--- src/rtl/pipeline_hazard_ctrl_pkg.sv ---
// Shared types for the hazard controller: latch controls, FSM states and scoreboard entries.
package pipeline_hazard_ctrl_pkg;

    typedef enum logic [1:0] {
        PIPE_NOP    = 2'd0,
        PIPE_ENABLE = 2'd1,
        PIPE_STALL  = 2'd2
    } pipe_state_t;

    typedef enum logic [1:0] {
        RUN      = 2'd0,
        LD_STALL = 2'd1,
        MEM_WAIT = 2'd2,
        FLUSH    = 2'd3
    } hazard_state_t;

    // wsel is stored at a fixed width wide enough for any supported REG_W (<= 8).
    localparam int SB_WSEL_W = 8;

    typedef struct packed {
        logic                 valid;
        logic                 is_load;
        logic [SB_WSEL_W-1:0] wsel;
    } sb_entry_t;

endpackage

--- src/rtl/pipeline_hazard_ctrl_if.sv ---
// Bundle between the datapath (master) and the hazard controller (slave).
interface pipeline_hazard_ctrl_if #(
    parameter int REG_W   = 5,
    parameter int NUM_FWD = 2,
    parameter int CNT_W   = 16
);
    import pipeline_hazard_ctrl_pkg::*;

    localparam int FSEL_W = $clog2(NUM_FWD + 1);

    logic              ihit, dhit, dREN, dWEN;
    logic              issue, dec_wen, dec_is_load;
    logic [REG_W-1:0]  dec_rs, dec_rt, dec_wsel;
    logic [REG_W-1:0]  ex_rs, ex_rt;
    logic              branch_taken, jump;
    pipe_state_t       fd_state, de_state, em_state, mw_state;
    logic              pc_wen;
    logic [FSEL_W-1:0] fsel_a, fsel_b;
    logic [CNT_W-1:0]  stall_cnt, flush_cnt;

    modport master (
        output ihit, dhit, dREN, dWEN, issue, dec_rs, dec_rt, dec_wsel, dec_wen,
               dec_is_load, ex_rs, ex_rt, branch_taken, jump,
        input  fd_state, de_state, em_state, mw_state, pc_wen, fsel_a, fsel_b,
               stall_cnt, flush_cnt
    );

    modport slave (
        input  ihit, dhit, dREN, dWEN, issue, dec_rs, dec_rt, dec_wsel, dec_wen,
               dec_is_load, ex_rs, ex_rt, branch_taken, jump,
        output fd_state, de_state, em_state, mw_state, pc_wen, fsel_a, fsel_b,
               stall_cnt, flush_cnt
    );

endinterface

--- src/rtl/pipeline_hazard_ctrl_scoreboard.sv ---
// In-flight destination scoreboard s[0]=EX .. s[NUM_FWD], plus nearest-stage forward selection.
module hazard_scoreboard
    import pipeline_hazard_ctrl_pkg::*;
#(
    parameter int REG_W   = 5,
    parameter int NUM_FWD = 2,
    parameter int FSEL_W  = $clog2(NUM_FWD + 1)
) (
    input  logic              clk_i,
    input  logic              rst_i,
    input  pipe_state_t       de_state_i,
    input  pipe_state_t       em_state_i,
    input  logic              issue_i,
    input  logic              dec_wen_i,
    input  logic              dec_is_load_i,
    input  logic [REG_W-1:0]  dec_wsel_i,
    input  logic [REG_W-1:0]  ex_rs_i,
    input  logic [REG_W-1:0]  ex_rt_i,
    output sb_entry_t         s0_o,
    output logic [FSEL_W-1:0] fsel_a_o,
    output logic [FSEL_W-1:0] fsel_b_o
);

    sb_entry_t sb_q [NUM_FWD+1];
    sb_entry_t dec_entry;

    always_comb begin
        dec_entry         = '0;
        dec_entry.valid   = issue_i & dec_wen_i & (dec_wsel_i != '0);
        dec_entry.is_load = dec_is_load_i;
        dec_entry.wsel    = SB_WSEL_W'(dec_wsel_i);
    end

    // Only the valid bits are reset; wsel/is_load are meaningless while invalid.
    always_ff @(posedge clk_i or posedge rst_i) begin
        if (rst_i) begin
            for (int k = 0; k <= NUM_FWD; k++) sb_q[k].valid <= 1'b0;
        end else begin
            case (de_state_i)
                PIPE_ENABLE: sb_q[0]       <= dec_entry;
                PIPE_NOP:    sb_q[0].valid <= 1'b0;
                default:     ;
            endcase
            if (em_state_i != PIPE_STALL) begin
                for (int k = 1; k <= NUM_FWD; k++) sb_q[k] <= sb_q[k-1];
            end
        end
    end

    // Scan oldest to youngest so the nearest matching stage overwrites the result.
    function automatic logic [FSEL_W-1:0] fwd_sel(input logic [REG_W-1:0] src);
        logic [FSEL_W-1:0] sel;
        sel = '0;
        if (src != '0) begin
            for (int k = NUM_FWD; k >= 1; k--) begin
                if (sb_q[k].valid && sb_q[k].wsel == SB_WSEL_W'(src)) sel = FSEL_W'(k);
            end
        end
        return sel;
    endfunction

    always_comb begin
        s0_o     = sb_q[0];
        fsel_a_o = fwd_sel(ex_rs_i);
        fsel_b_o = fwd_sel(ex_rt_i);
    end

endmodule

--- src/rtl/pipeline_hazard_ctrl.sv ---
// Pipeline hazard controller: load-use, data-memory wait and flush sequencing with perf counters.
module pipeline_hazard_ctrl
    import pipeline_hazard_ctrl_pkg::*;
#(
    parameter int REG_W   = 5,
    parameter int NUM_FWD = 2,
    parameter int CNT_W   = 16
) (
    input logic                   clk_i,
    input logic                   rst_i,
    pipeline_hazard_ctrl_if.slave hz
);

    localparam int FSEL_W = $clog2(NUM_FWD + 1);

    hazard_state_t     state_q, state_d;
    pipe_state_t       fd_st, de_st, em_st, mw_st;
    logic              pc_wen, stall_inc, flush_inc;
    logic              mem_wait, redirect, load_use;
    logic [CNT_W-1:0]  stall_cnt_q, stall_cnt_d, flush_cnt_q, flush_cnt_d;
    logic [FSEL_W-1:0] fsel_a, fsel_b;
    sb_entry_t         s0;

    function automatic logic [CNT_W-1:0] sat_inc(input logic [CNT_W-1:0] cnt, input logic inc);
        if (inc && (cnt != '1)) return cnt + CNT_W'(1);
        return cnt;
    endfunction

    hazard_scoreboard #(.REG_W(REG_W), .NUM_FWD(NUM_FWD), .FSEL_W(FSEL_W)) u_sb (
        .clk_i         (clk_i),
        .rst_i         (rst_i),
        .de_state_i    (de_st),
        .em_state_i    (em_st),
        .issue_i       (hz.issue),
        .dec_wen_i     (hz.dec_wen),
        .dec_is_load_i (hz.dec_is_load),
        .dec_wsel_i    (hz.dec_wsel),
        .ex_rs_i       (hz.ex_rs),
        .ex_rt_i       (hz.ex_rt),
        .s0_o          (s0),
        .fsel_a_o      (fsel_a),
        .fsel_b_o      (fsel_b)
    );

    always_comb begin
        mem_wait = (hz.dREN | hz.dWEN) & ~hz.dhit;
        redirect = hz.branch_taken | hz.jump;
        load_use = s0.valid & s0.is_load & (s0.wsel != '0) & hz.issue &
                   ((s0.wsel == SB_WSEL_W'(hz.dec_rs)) | (s0.wsel == SB_WSEL_W'(hz.dec_rt)));
    end

    always_comb begin
        state_d   = state_q;
        fd_st     = PIPE_ENABLE;
        de_st     = PIPE_ENABLE;
        em_st     = PIPE_ENABLE;
        mw_st     = PIPE_ENABLE;
        pc_wen    = 1'b1;
        stall_inc = 1'b0;
        flush_inc = 1'b0;
        case (state_q)
            MEM_WAIT: begin
                if (!hz.dhit) begin
                    {fd_st, de_st, em_st, mw_st} = {4{PIPE_STALL}};
                    pc_wen    = 1'b0;
                    stall_inc = 1'b1;
                end else begin
                    // Exit cycle ignores ihit; the pending fetch is taken in RUN.
                    state_d = RUN;
                    pc_wen  = 1'b0;
                end
            end
            FLUSH: begin
                if (mem_wait) begin
                    state_d   = MEM_WAIT;
                    {fd_st, de_st, em_st, mw_st} = {4{PIPE_STALL}};
                    pc_wen    = 1'b0;
                    stall_inc = 1'b1;
                end else if (!hz.ihit) begin
                    fd_st  = PIPE_NOP;
                    de_st  = PIPE_NOP;
                    pc_wen = 1'b0;
                end else begin
                    state_d = RUN;
                end
            end
            default: begin
                state_d = RUN;
                if (mem_wait) begin
                    state_d   = MEM_WAIT;
                    {fd_st, de_st, em_st, mw_st} = {4{PIPE_STALL}};
                    pc_wen    = 1'b0;
                    stall_inc = 1'b1;
                end else if (redirect) begin
                    state_d   = FLUSH;
                    fd_st     = PIPE_NOP;
                    de_st     = PIPE_NOP;
                    flush_inc = 1'b1;
                end else if (load_use) begin
                    state_d   = LD_STALL;
                    fd_st     = PIPE_STALL;
                    de_st     = PIPE_NOP;
                    pc_wen    = 1'b0;
                    stall_inc = 1'b1;
                end else if (!hz.ihit) begin
                    fd_st  = PIPE_STALL;
                    de_st  = PIPE_NOP;
                    pc_wen = 1'b0;
                end
            end
        endcase
        if (rst_i) begin
            {fd_st, de_st, em_st, mw_st} = {4{PIPE_NOP}};
            pc_wen    = 1'b0;
            stall_inc = 1'b0;
            flush_inc = 1'b0;
        end
    end

    always_comb begin
        stall_cnt_d = sat_inc(stall_cnt_q, stall_inc);
        flush_cnt_d = sat_inc(flush_cnt_q, flush_inc);
    end

    always_ff @(posedge clk_i or posedge rst_i) begin
        if (rst_i) begin
            state_q     <= RUN;
            stall_cnt_q <= '0;
            flush_cnt_q <= '0;
        end else begin
            state_q     <= state_d;
            stall_cnt_q <= stall_cnt_d;
            flush_cnt_q <= flush_cnt_d;
        end
    end

    assign hz.fd_state  = fd_st;
    assign hz.de_state  = de_st;
    assign hz.em_state  = em_st;
    assign hz.mw_state  = mw_st;
    assign hz.pc_wen    = pc_wen;
    assign hz.fsel_a    = fsel_a;
    assign hz.fsel_b    = fsel_b;
    assign hz.stall_cnt = stall_cnt_q;
    assign hz.flush_cnt = flush_cnt_q;

endmodule

--- src/flat_wrapper.sv ---
// flat-port wrapper written by rule: the top's interface ports become plain ports
module pipeline_hazard_ctrl_flat import pipeline_hazard_ctrl_pkg::*;
#(
    parameter int REG_W   = 5,
    parameter int NUM_FWD = 2,
    parameter int CNT_W   = 16
)
  (clk_i, rst_i, hz_ihit, hz_dhit, hz_dREN, hz_dWEN, hz_issue, hz_dec_rs, hz_dec_rt, hz_dec_wsel, hz_dec_wen, hz_dec_is_load, hz_ex_rs, hz_ex_rt, hz_branch_taken, hz_jump, hz_fd_state, hz_de_state, hz_em_state, hz_mw_state, hz_pc_wen, hz_fsel_a, hz_fsel_b, hz_stall_cnt, hz_flush_cnt);
  pipeline_hazard_ctrl_if #(.REG_W(REG_W), .NUM_FWD(NUM_FWD), .CNT_W(CNT_W)) hz_i ();
  input logic clk_i;
  input logic rst_i;
  input wire logic [$bits(hz_i.ihit)-1:0] hz_ihit;
  input wire logic [$bits(hz_i.dhit)-1:0] hz_dhit;
  input wire logic [$bits(hz_i.dREN)-1:0] hz_dREN;
  input wire logic [$bits(hz_i.dWEN)-1:0] hz_dWEN;
  input wire logic [$bits(hz_i.issue)-1:0] hz_issue;
  input wire logic [$bits(hz_i.dec_rs)-1:0] hz_dec_rs;
  input wire logic [$bits(hz_i.dec_rt)-1:0] hz_dec_rt;
  input wire logic [$bits(hz_i.dec_wsel)-1:0] hz_dec_wsel;
  input wire logic [$bits(hz_i.dec_wen)-1:0] hz_dec_wen;
  input wire logic [$bits(hz_i.dec_is_load)-1:0] hz_dec_is_load;
  input wire logic [$bits(hz_i.ex_rs)-1:0] hz_ex_rs;
  input wire logic [$bits(hz_i.ex_rt)-1:0] hz_ex_rt;
  input wire logic [$bits(hz_i.branch_taken)-1:0] hz_branch_taken;
  input wire logic [$bits(hz_i.jump)-1:0] hz_jump;
  output wire logic [$bits(hz_i.fd_state)-1:0] hz_fd_state;
  output wire logic [$bits(hz_i.de_state)-1:0] hz_de_state;
  output wire logic [$bits(hz_i.em_state)-1:0] hz_em_state;
  output wire logic [$bits(hz_i.mw_state)-1:0] hz_mw_state;
  output wire logic [$bits(hz_i.pc_wen)-1:0] hz_pc_wen;
  output wire logic [$bits(hz_i.fsel_a)-1:0] hz_fsel_a;
  output wire logic [$bits(hz_i.fsel_b)-1:0] hz_fsel_b;
  output wire logic [$bits(hz_i.stall_cnt)-1:0] hz_stall_cnt;
  output wire logic [$bits(hz_i.flush_cnt)-1:0] hz_flush_cnt;
  assign hz_i.ihit = hz_ihit;
  assign hz_i.dhit = hz_dhit;
  assign hz_i.dREN = hz_dREN;
  assign hz_i.dWEN = hz_dWEN;
  assign hz_i.issue = hz_issue;
  assign hz_i.dec_rs = hz_dec_rs;
  assign hz_i.dec_rt = hz_dec_rt;
  assign hz_i.dec_wsel = hz_dec_wsel;
  assign hz_i.dec_wen = hz_dec_wen;
  assign hz_i.dec_is_load = hz_dec_is_load;
  assign hz_i.ex_rs = hz_ex_rs;
  assign hz_i.ex_rt = hz_ex_rt;
  assign hz_i.branch_taken = hz_branch_taken;
  assign hz_i.jump = hz_jump;
  assign hz_fd_state = hz_i.fd_state;
  assign hz_de_state = hz_i.de_state;
  assign hz_em_state = hz_i.em_state;
  assign hz_mw_state = hz_i.mw_state;
  assign hz_pc_wen = hz_i.pc_wen;
  assign hz_fsel_a = hz_i.fsel_a;
  assign hz_fsel_b = hz_i.fsel_b;
  assign hz_stall_cnt = hz_i.stall_cnt;
  assign hz_flush_cnt = hz_i.flush_cnt;
  pipeline_hazard_ctrl #(.REG_W(REG_W), .NUM_FWD(NUM_FWD), .CNT_W(CNT_W)) u_core (.clk_i(clk_i), .rst_i(rst_i), .hz(hz_i));
endmodule
--- config.mk ---
export PLATFORM = asap7
export DESIGN_NAME = pipeline_hazard_ctrl_flat
export DESIGN_NICKNAME = d
export VERILOG_FILES = /design/src/rtl/pipeline_hazard_ctrl_pkg.sv /design/src/rtl/pipeline_hazard_ctrl_if.sv /design/src/rtl/pipeline_hazard_ctrl_scoreboard.sv /design/src/rtl/pipeline_hazard_ctrl.sv /design/src/flat_wrapper.sv
export SDC_FILE = /design/constraint.sdc
export NUM_CORES = 1
export LEC_CHECK = 0
export BUFFER_PORTS_ARGS = -buffer_cell BUFx3_ASAP7_75t_R
export CAP_MARGIN = 5
export CELL_PAD_IN_SITES_DETAIL_PLACEMENT = 1
export CELL_PAD_IN_SITES_GLOBAL_PLACEMENT = 2
export CORE_ASPECT_RATIO = 0.8
export CORE_MARGIN = 0.75
export CORE_UTILIZATION = 39
export CORNER = BC
export CTS_CLUSTER_SIZE = 14
export DETAILED_ROUTE_END_ITERATION = 10
export MAX_ROUTING_LAYER = M5
export PLACE_DENSITY_LB_ADDON = 0.15
export SLEW_MARGIN = 20
export SYNTH_ARGS = -nofsm -noshare
export SYNTH_HDL_FRONTEND = slang
export SYNTH_SLANG_ARGS = --single-unit
--- constraint.sdc ---
# times in ps, capacitances in fF
create_clock -name clk_i -period 570 [get_ports clk_i]
set_input_delay 28.5 -clock clk_i [delete_from_list [all_inputs] [get_ports clk_i]]
set_output_delay 28.5 -clock clk_i [all_outputs]
set_load 1 [all_outputs]
# == After elaboration in Yosys (flattened, before gate mapping) ==
# Cells that the tools add are included.
# totals
in_bits,36
word_cells,107
out_inout_bits,45
ff_bits,53
# op_classes
n_mux,53
n_reduce_logical,16
eq_ne,14
n_addsub,2
n_bitwise,12
# ops
operator,n
$mux 2,24
$add 16x1->16 const B,2
$mux 16,2
$ne 16x16->1 const B,2
$eq 5x5->1,6
$mux 1,21
$reduce_bool 5->1,3
$pmux 2 s2,3
$reduce_bool 8->1,1
$and 1x1->1,7
$logic_and 1x1->1,6
$pmux 1 s2,3
$reduce_and 2->1,3
$eq 2x2->1 const B,2
$ne 2x2->1 const B,2
$ne 3x2->1 const B,1
$or 1x1->1,3
$eq 2x1->1 const B,1
$logic_not 2->1,1
$not 1->1,2
$reduce_bool 2->1,1
$reduce_or 2->1,1

# == Depth between registers and ports, before layout ==
# Gate-level depths: netlist (run 1).
# logic_depth
word_depth,11
ltp_mapped,8
depth_no_buf,6

# == Cells and area by module ==
# Synthesis (run 1) repeated with hierarchy kept, for this count alone.
# hier_totals
hier_cells,342
hier_area_um2,46.816
# by_module_without_submodules
mod,cells_each,seq_area_each_um2,instances,area_each_um2
pipeline_hazard_ctrl,219,12.889,1,30.778
hazard_scoreboard,123,5.803,1,16.038

# == Worst setup path before layout (run 1) ==
# Ideal clock, no wire load.
# synth_timing
path_kind,reg-to-reg
start,"register u_core.stall_cnt_q[1], in the netlist u_core.hz.stall_cnt[1]"
end,"register u_core.stall_cnt_q[11], in the netlist u_core.hz.stall_cnt[11]"
path_slack_ps,345.6
required_ps,554.5
setup_time_ps,15.5
period_less_slack_ps,224.4
stages_incl_launch_ff,7
n_path_buf,1
arrival_time_ps,208.9
cell_sequence,DFFASRHQNx1 > OR5x2 > OR4x1 > BUFx3 > OA21x2 > OA211x2 > XNOR2x1
# synth_between
elab_chain_cells,3
elab_cells_between_ends,5
classes_between,add/sub (1); eq/ne (1); mux (2); reduce/logical (1)
# synth_lines
item,line,rtl
from (decl),pipeline_hazard_ctrl.sv:20,"logic [CNT_W-1:0] stall_cnt_q, stall_cnt_d, flush_cnt_q, flush_cnt_d;"
from (signal assigned),pipeline_hazard_ctrl.sv:132,stall_cnt_q <= stall_cnt_d;
branches (longest 3 deep; another with $add 16x1->16),n/a,
# Several ways; the timed one is not identified. The select of a mux whose other input is x is not followed.
# A chain may end at the register's enable or synchronous reset.

# == Final worst setup path (run 1) ==
# layout_timing
start,register u_core.state_q[0]
end,output hz_mw_state[0]
# layout_between
elab_chain_cells,3
# layout_lines
item,line,rtl
from (decl),pipeline_hazard_ctrl.sv:16,"hazard_state_t state_q, state_d;"
from (signal assigned),pipeline_hazard_ctrl.sv:131,state_q <= state_d;
$eq 2x2->1,pipeline_hazard_ctrl.sv:61,case (state_q)
$mux 2,n/a,
$mux 2,pipeline_hazard_ctrl.sv:112,if (rst_i) begin
to (decl),flat_wrapper.sv:29,output wire logic [$bits(hz_i.mw_state)-1:0] hz_mw_state;
# Every way passes these cells.

==> flow_metrics.tcl, run 1 <==
set metrics [dict create \
    worstMarginPinSlew_ps 222 \
    powerDensity_nw_per_um2 10700 \
    cts_sinks 53 \
    dr_total_vias 3382 \
    crit_arrival_ps 267 \
    post-route-period-util_pct 51.8 \
    synthCells 334 \
    period_needed_ps 295 \
    cts_setup_buffers 0 \
    first_pass_iters 3 \
    final_common_cell "BUFx3" \
    rsz0062_at_grt "no" \
    die_h_microns 11.3 \
    first_iter_violations 97 \
    placementRows 36 \
    path_cells "OR3x1 -> AO22x1 -> OR2x2 -> INVx2 -> BUFx3" \
    fin_area_sq_um 58.0 \
    cts-htree-levels 2 \
    io_buffers 80 \
    start_util_pct 39.7 \
    cts.path.max_buffers 2 \
    cts_tree "done" \
    min_path_type "primary input to flop" \
    cp-endpoint "hz_mw_state[0]" \
    slew_headroom_pct 30.6 \
    syn_area_sq_um 47.3 \
    r2r_end "u_core.u_sb.s0_o[9]" \
    crit_cells 5 \
    hold_violations 0 \
    grt_first_pass_wirelength_microns 1520 \
    nNetsFinal 484 \
    synth-seq-cells 53 \
    overflow 0 \
    clock_latency_ps 45 \
    root_buffer "BUFx4" \
    leakage_nw 34.0 \
    critPathRequiredTime_ps 542 \
    io_pins 81 \
    place_area_sq_um 56.8 \
    layout.cells.most_common_list "81 x BUFx3, 56 x INVx1, 37 x DFFASRHQNx1, 37 x TIEHIx1, 25 x OA21x2" \
    drc 0 \
    diodes 0 \
    crit_fanout 19 \
    core_area_sq_um 119 \
    synth_ff_type "DFFASRHQNx1" \
    ys_types 36 \
    fmax_ghz 3.39 \
    rr_startpoint "u_core.state_q[1]" \
    yosys_warnings 4 \
    clock-skew-final_ps 3.34 \
    ir_worst_vdd_mv 1.71 \
    place_hpwl_microns 746 \
    grt_max_degree 40 \
    maxSlewViolCount 0 \
    ant_nets 0 \
    setup-violations-final 0 \
    fin_tns_setup_ps 0 \
    grt_util_all_layers_pct 9.89 \
    clk_pin_slew_ps 22 \
    async_flop_share_pct 69.8 \
    ff2ff_path_depth 6 \
    synth_area_leaders "DFFASRHQNx1 30%, DFFHQNx1 9.9%, XOR2x2 7.5%" \
    avgSynthCellArea_sq_um 0.142 \
    reg2reg_setup_slack_ps 311 \
    n_fill_cell 792 \
    ys_seq_area_share_pct 39.5 \
    cap_violations 0 \
    cpPeakStageDelay_ps 52 \
    numCtsBuffers 5 \
    path_buf_inv 2 \
    start_kind "flop" \
    viasPerCell 6.49 \
    wl_microns 954 \
    critPathLaunch "u_core.state_q[0]" \
    status "finished, final reports clean" \
    crit_path_end_kind "output pin" \
    drive_above_1_share_pct 43.0 \
    grt_pass1_vias 3177 \
    gp_congestion 0.576 \
    synth_top_cell_area_share_pct 29.7 \
    die-area_sq_um 157 \
    die_x_microns 13.8 \
    path_class "flop to output pin" \
    crit_family "simple AND/OR/NAND/NOR gates" \
    wl_per_cell_microns 1.83 \
    cp_slowest_cell "DFFASRHQNx1" \
    syn_to_final_growth_pct 22.8 \
    yosysTopAreaCell "DFFASRHQNx1" \
]
==> metal layers <==
layer / share of wire [%] / GRT usage (%) / routed length, microns
M2: 45 / 19.1 / 434
M3: 43 / 13.6 / 412
M4: 7.4 / 2.38 / 71
M5: 3.8 / 2.05 / 36
M6: 0 / - / 0
M7: 0 / - / 0
==> registers in the layout, summed over array words and instances, names as in the netlist <==
name / count
u_core.hz.flush_cnt: 16
u_core.hz.stall_cnt: 16
u_core.u_sb.sb_q: 12
u_core.u_sb.s0_o: 7
u_core.state_q: 2
==> cell usage after synthesis, drive strengths merged, types with 4 or more instances <==
library cell / n
DFFHQN: 16
OR5: 7
OR3: 11
OA211: 17
DFFASRHQN: 37
AO221: 6
AND5: 4
OAI21: 7
AOI21: 9
NAND2: 10
XOR2: 22
AND2: 11
AND4: 8
AO21: 5
OR2: 5
XNOR2: 24
OA21: 25
BUF: 16
OR4: 8
INV: 57
NOR2: 13
==> power breakdown <==
part / internal [mW] / switching [mW] / total, mW
logic: 0.169 / 0.0972 / 0.267
registers: 0.208 / 0.0727 / 0.281
clock network: 0.0258 / 0.0475 / 0.0733
==> worst min-delay path by stage <==
stage                                       start                      end  slack [ps]  cells past startpoint
final                                    hz_issue      u_core.u_sb.s0_o[9]           4                      3
after global placement    u_core.hz.flush_cnt[15]  u_core.hz.flush_cnt[15]          40                      1
after global routing                   hz_dec_wen      u_core.u_sb.s0_o[9]           2                      3
after detailed placement  u_core.hz.flush_cnt[15]  u_core.hz.flush_cnt[15]          40                      1
after CTS                                hz_issue      u_core.u_sb.s0_o[9]           3                      3
after floorplan                    hz_dec_wsel[0]      u_core.u_sb.s0_o[0]          34                      1
==> logic make-up (layout without fill, tap and decap cells) <==
logic type / count (synthesis) / after routing / share of synthesized area (%)
AO/OA/AOI/OAI: 80 / 80 / 20.2
XOR/XNOR: 46 / 46 / 16.0
buffers and inverters: 73 / 152 / 7.83
flip-flops: 53 / 53 / 39.5
other: 1 / 37 / 0.0925
AND/OR/NAND/NOR: 81 / 81 / 16.4
==> what timing repair did <==
action / in CTS / in global routing
hold buffers: 6 / 0
endpoints found under the setup margin: 0 / 0
hold endpoints to repair: 6 / 0
gates resized for setup: 0 / 0
==> area by class of cell <==
cell class              count  area [sq um]  share of cell area, %
multi-input cells         207          24.8                   42.8
flip-flops and latches     53          18.7                   32.2
repair buffers             87          7.52                   13.0
inverters                  57          2.51                   4.32
well taps                  72          2.10                   3.62
tie cells                  37          1.62                   2.79
clock buffers               6         0.583                   1.01
clock inverters             2         0.175                  0.302
==> tightest hold or removal path, stage by stage <==
cell and delay (ps):
BUFx3 10, AND4x1 10, AO32x1 13
==> metrics by stage <==
stage / util [%] / setup WS [ps] / total power, mW / cells / hold slack (ps)
5_1_grt: 48.7 / 263 / 0.646 / 521 / 1.81
6_report: 48.7 / 275 / 0.621 / 521 / 3.53
2_1_floorplan: - / 346 / 0.482 / 370 / 34.1
4_1_cts: 48.7 / 274 / 0.626 / 521 / 2.58
3_5_place_dp: 47.7 / 290 / 0.554 / 507 / 40.2
3_3_place_gp: 47.7 / 292 / 0.552 / 507 / 40.2
(Power assumes the default switching activity.)
==> run 2, diff against run 1 <==
--- a/config.mk
+++ b/config.mk
@@ -11,7 +11,7 @@
 export CELL_PAD_IN_SITES_GLOBAL_PLACEMENT = 2
 export CORE_ASPECT_RATIO = 0.8
 export CORE_MARGIN = 0.75
-export CORE_UTILIZATION = 39
+export CORE_UTILIZATION = 33
 export CORNER = BC
 export CTS_CLUSTER_SIZE = 14
 export DETAILED_ROUTE_END_ITERATION = 10
==> constraint.sdc (replaced) <==
# times in ps, capacitances in fF
create_clock -name clk_i -period 255 [get_ports clk_i]
set_input_delay 12.75 -clock clk_i [delete_from_list [all_inputs] [get_ports clk_i]]
set_output_delay 12.75 -clock clk_i [all_outputs]
set_load 1 [all_outputs]
==> flow_metrics.tcl, run 2 (synthesis gave the netlist of run 1 again) <==
set metrics [dict create \
    ir_worst_vdd_mv 5.16 \
    first_pass_iters 3 \
    die-area_sq_um 182 \
    slew_headroom_pct 75.4 \
    gp_congestion 0.549 \
    setup-violations-final 0 \
    switching_share_pct 33.9 \
    status "finished, final reports clean" \
    drive_above_1_share_pct 46.2 \
    io_buffers 80 \
    internal-power_mw 0.951 \
    reg2reg_setup_slack_ps 23 \
    whs_ps 4.51 \
    hp-start "hz_dec_wsel[2]" \
    wl_per_cell_microns 1.80 \
    crit_fanout 9 \
    power_frac_seq_pct 42.3 \
    clk_pin_slew_ps 21 \
    route.m3.wl_microns 421 \
    io_pins 81 \
    worstMarginPinSlew_ps 78.9 \
    start_util_pct 33.7 \
    grt_pass1_vias 3377 \
    cap_violations 0 \
    wl_microns 997 \
    n_fill_cell 895 \
    post-route-period-util_pct 97.2 \
    start_kind "flop" \
    numCtsBuffers 5 \
    period_needed_ps 248 \
    maxSlewViolCount 0 \
    critPathRequiredTime_ps 242 \
    nNetsFinal 511 \
    layout.cells.most_common_list "93 x BUFx3, 56 x INVx1, 37 x DFFASRHQNx1, 37 x TIEHIx1, 25 x OA21x2" \
    overflow 0 \
    place_hpwl_microns 776 \
    multi_input_area_sq_um 24.8 \
    crit_path_end_kind "output pin" \
    clock-skew-final_ps 2.52 \
    cts_tree "done" \
    placementRows 39 \
    hold_depth 4 \
    wl_m2_microns 472 \
    min_to "u_core.u_sb.s0_o[2]" \
    root_buffer "BUFx4" \
    dr_total_vias 3529 \
    drc 0 \
    hold_violations 0 \
    regArea_sq_um 18.7 \
    ant_nets 0 \
    leakage_nw 36.0 \
    grt_first_pass_wirelength_microns 1630 \
    path_class "flop to output pin" \
    min_path_type "primary input to flop" \
    final_cells 554 \
    cts-htree-levels 2 \
    powerDensity_nw_per_um2 23800 \
    syn_to_final_growth_pct 27.9 \
    viasPerCell 6.37 \
    power.switching_mw 0.487 \
    rsz0062_at_grt "no" \
    core_area_sq_um 140 \
    grt_max_degree 22 \
    grt_util_all_layers_pct 9.03 \
    wl_m4_microns 67 \
    ff2ff_path_depth 5 \
    cts_sinks 53 \
    first_iter_violations 57 \
    combPwrFrac_pct 45.2 \
    fin_tns_setup_ps 0 \
    postCtsResizedCells 0 \
    clkPwrFrac_pct 12.6 \
    fmax_ghz 4.03 \
    clock_latency_ps 44 \
    final_common_cell "BUFx3" \
    rr_startpoint "u_core.hz.flush_cnt[1]" \
    diodes 0 \
    die_x_microns 14.9 \
    die_h_microns 12.2 \
    r2r_end "u_core.hz.flush_cnt[5]" \
    crit_arrival_ps 235 \
    cts.path.max_buffers 2 \
    dp.cells 522 \
]
## run 2: timing repair
action                                 CTS  global route
setup endpoints to repair                2             1
endpoints found under the hold margin    9             0
setup buffers                            1             2
pin swaps                                1             1
hold buffers                            21             0
## run 2: cell type report
type	count	area share (%)
multi-input combinational	207	41.1
sequential	53	30.9
timing repair buffer	114	16.0
inverter	57	4.15
tap	78	3.76
tie	37	2.68
clock buffer	7	1.35
clock inverter	1	0.0965
## run 2: how the worst max path moves through the flow
stage                                 from                       to  cells after the start
floorplan           u_core.hz.stall_cnt[1]  u_core.hz.stall_cnt[11]                      6
global placement    u_core.hz.flush_cnt[1]   u_core.hz.flush_cnt[5]                      5
detailed placement  u_core.hz.flush_cnt[1]   u_core.hz.flush_cnt[5]                      5
CTS                    u_core.u_sb.s0_o[1]                hz_pc_wen                      6
global route           u_core.u_sb.s0_o[1]                hz_pc_wen                      6
finish                 u_core.u_sb.s0_o[3]                hz_pc_wen                      6
## run 2: power by group through the flow
stage | Sequential [mW] | Combinational (mW) | Clock [mW]
finish | 0.608 | 0.650 | 0.181
global route | 0.621 | 0.680 | 0.193
CTS | 0.610 | 0.654 | 0.185
detailed placement | 0.621 | 0.643 | 0
global placement | 0.620 | 0.640 | 0
floorplan | 0.601 | 0.476 | 0
## run 2: per-stage QoR
| step | power, mW | cell area [sq um] | util (%) | worst slack (ps) |
|---|---|---|---|---|
| finish | 1.44 | 60.5 | 43.0 | 7.09 |
| global route | 1.49 | 60.5 | 43.0 | 1.75 |
| CTS | 1.45 | 60.3 | 42.9 | 4.52 |
| detailed placement | 1.26 | 57.8 | 41.2 | 26.9 |
| global placement | 1.26 | 57.8 | 41.2 | 31.3 |
| floorplan | 1.08 | 48.8 | - | 30.6 |
## run 2: worst max-delay path, stage by stage (launching register included)
cell and delay, ps:
DFFHQNx1 50, XOR2x2 29, AND5x1 33, OAI21x1 21, AO21x1 27, AND4x1 16
BUFx3 13
## run 2: per-layer routing
metal	track usage [%]	part of all wire, %	vias to the layer above
M1	-	-	1361
M2	17.9	47	1966
M3	11.8	42	160
M4	2.06	6.7	42
M5	2.33	3.5	0
M6	-	0	0
M7	-	0	-
==> run 3, diff against run 2 <==
--- a/config.mk
+++ b/config.mk
@@ -10,11 +10,11 @@
 export CELL_PAD_IN_SITES_DETAIL_PLACEMENT = 1
 export CELL_PAD_IN_SITES_GLOBAL_PLACEMENT = 2
 export CORE_ASPECT_RATIO = 0.8
-export CORE_MARGIN = 0.75
 export CORE_UTILIZATION = 33
 export CORNER = BC
 export CTS_CLUSTER_SIZE = 14
 export DETAILED_ROUTE_END_ITERATION = 10
+export HOLD_SLACK_MARGIN = 10.0
 export MAX_ROUTING_LAYER = M5
 export PLACE_DENSITY_LB_ADDON = 0.15
 export SLEW_MARGIN = 20
==> flow_metrics.tcl, run 3 (synthesis gave the netlist of run 1 again) <==
set metrics [dict create \
    setup-violations-final 0 \
    clock_latency_ps 46 \
    final_common_cell "BUFx3" \
    core_area_sq_um 140 \
    path_class "flop to output pin" \
    wl_microns 1030 \
    maxSlewViolCount 0 \
    path_buf_inv 1 \
    overflow 0 \
    crit_fanout 6 \
    finalPower_mw 1.45 \
    place_hpwl_microns 808 \
    rr_startpoint "u_core.hz.flush_cnt[1]" \
    diodes 0 \
    worstMarginPinSlew_ps 79.2 \
    internal-power_mw 0.945 \
    rsz0062_at_grt "no" \
    grt_first_pass_wirelength_microns 1670 \
    post-route-period-util_pct 93.9 \
    drive_above_1_share_pct 47.8 \
    grt_max_degree 22 \
    layout.cells.most_common_list "93 x BUFx3, 56 x INVx1, 37 x DFFASRHQNx1, 37 x TIEHIx1, 35 x BUFx2" \
    n_fill_cell 925 \
    hold_depth 5 \
    numCtsBuffers 5 \
    cts_tree "done" \
    first_iter_violations 47 \
    fin_tns_setup_ps 0 \
    powerDensity_nw_per_um2 23600 \
    min_to "u_core.state_q[0]" \
    die-area_sq_um 195 \
    final_cells 568 \
    start_kind "flop" \
    hp-start "hz_jump" \
    root_buffer "BUFx4" \
    placementRows 39 \
    hold_violations 0 \
    first_pass_iters 3 \
    period_needed_ps 240 \
    syn_to_final_growth_pct 29.8 \
    leakage_nw 36.6 \
    clk_pin_slew_ps 21 \
    clkPwrFrac_pct 11.4 \
    cp_slowest_cell "DFFHQNx1" \
    min_path_type "primary input to flop" \
    power.switching_mw 0.503 \
    grt_pass1_vias 3416 \
    io_buffers 80 \
    dp.cells 521 \
    fmax_ghz 4.17 \
    postCtsResizedCells 0 \
    crit_arrival_ps 227 \
    multi_input_area_sq_um 24.8 \
    status "finished, final reports clean" \
    combPwrFrac_pct 46.5 \
    cts.path.max_buffers 2 \
    utilization_pct 43.7 \
    clock-skew-final_ps 3.85 \
    path_cells "XOR2x2 -> AND5x1 -> OAI21x1 -> AO21x1 -> AND4x1 -> BUFx3" \
    nNetsFinal 525 \
    cts-htree-levels 2 \
    slew_headroom_pct 75.2 \
    cts_sinks 53 \
    cpPeakStageDelay_ps 50 \
    ant_nets 0 \
    ir_worst_vdd_mv 5.52 \
    regArea_sq_um 18.7 \
    crit_path_end_kind "output pin" \
    power_frac_seq_pct 42.1 \
    die_h_microns 12.7 \
    crit_family "flip-flops" \
    reg2reg_setup_slack_ps 21 \
    cap_violations 0 \
    wl_per_cell_microns 1.82 \
    gp_congestion 0.593 \
    grt_util_all_layers_pct 8.62 \
    dr_total_vias 3551 \
    switching_share_pct 34.8 \
    critPathRequiredTime_ps 242 \
    die_x_microns 15.4 \
    io_pins 81 \
    drc 0 \
    viasPerCell 6.25 \
    start_util_pct 33.7 \
    r2r_end "u_core.hz.flush_cnt[14]" \
    ff2ff_path_depth 5 \
]
==> run 3: cell types whose count changed in the layout (fill, tap and decap cells not counted) <==
cell / change
BUFx2: +13
INVx3: +2
BUFx12: -1
INVx5: +1
INVx2: -1
==> run 3: cell type report <==
cell class,instances,area share (%)
clock inverter,3,0.404
clock buffer,5,0.832
inverter,57,4.09
sequential,53,30.5
timing repair buffer,128,17.4
multi-input combinational,207,40.5
tap,78,3.71
tie,37,2.64
==> run 3: how the worst max path moves through the flow <==
stage          cells past startpoint                    from                       to  slack, ps
5_1_grt                            6     u_core.u_sb.s0_o[3]                hz_pc_wen          6
4_1_cts                            6     u_core.u_sb.s0_o[0]                hz_pc_wen          4
2_1_floorplan                      6  u_core.hz.stall_cnt[1]  u_core.hz.stall_cnt[11]         31
3_5_place_dp                       5  u_core.hz.flush_cnt[1]   u_core.hz.flush_cnt[5]         27
3_3_place_gp                       5  u_core.hz.flush_cnt[1]   u_core.hz.flush_cnt[5]         31
6_report                           6     u_core.u_sb.s0_o[3]                hz_pc_wen         15
==> run 3: tightest hold or removal path, delay by kind of cell <==
family	cells	cell delay (ps)
and+or+nand+nor	2	24
AOI/OAI and AO/OA	1	10
buffers and inverters	2	24
==> run 3: layer usage <==
metal | vias to the layer above | wire length [microns] | GRT usage, % | share of wire [%]
M3 | 144 | 440 | 11.1 | 43
M6 | 0 | 0 | - | 0
M5 | 0 | 32 | 1.94 | 3.1
M7 | - | 0 | - | 0
M2 | 1976 | 474 | 17.5 | 46
M4 | 45 | 88 | 2.22 | 8.5
M1 | 1386 | - | - | -
==> run 3: metrics by stage <==
stage	hold slack, ps	area, sq um	setup slack (ps)
detailed placement	29.8	57.7	27.2
global route	13.9	61.4	5.60
global placement	29.7	57.7	31.3
CTS	11.6	61.1	4.35
finish	13.3	61.4	15.4
floorplan	18.3	48.8	30.6
==> run 3: what timing repair did <==
action / in CTS / in global routing
setup endpoints to repair: 2 / 2
pin swaps: 1 / 1
hold endpoints to repair: 10 / 0
setup buffers: 1 / 3
hold buffers: 35 / 0
==> run 3: power by group through the flow <==
stage / registers [mW] / clock network [mW] / logic (mW)
4_1_cts: 0.613 / 0.170 / 0.673
2_1_floorplan: 0.601 / 0 / 0.476
3_3_place_gp: 0.623 / 0 / 0.636
6_report: 0.610 / 0.165 / 0.674
3_5_place_dp: 0.624 / 0 / 0.640
5_1_grt: 0.623 / 0.178 / 0.708
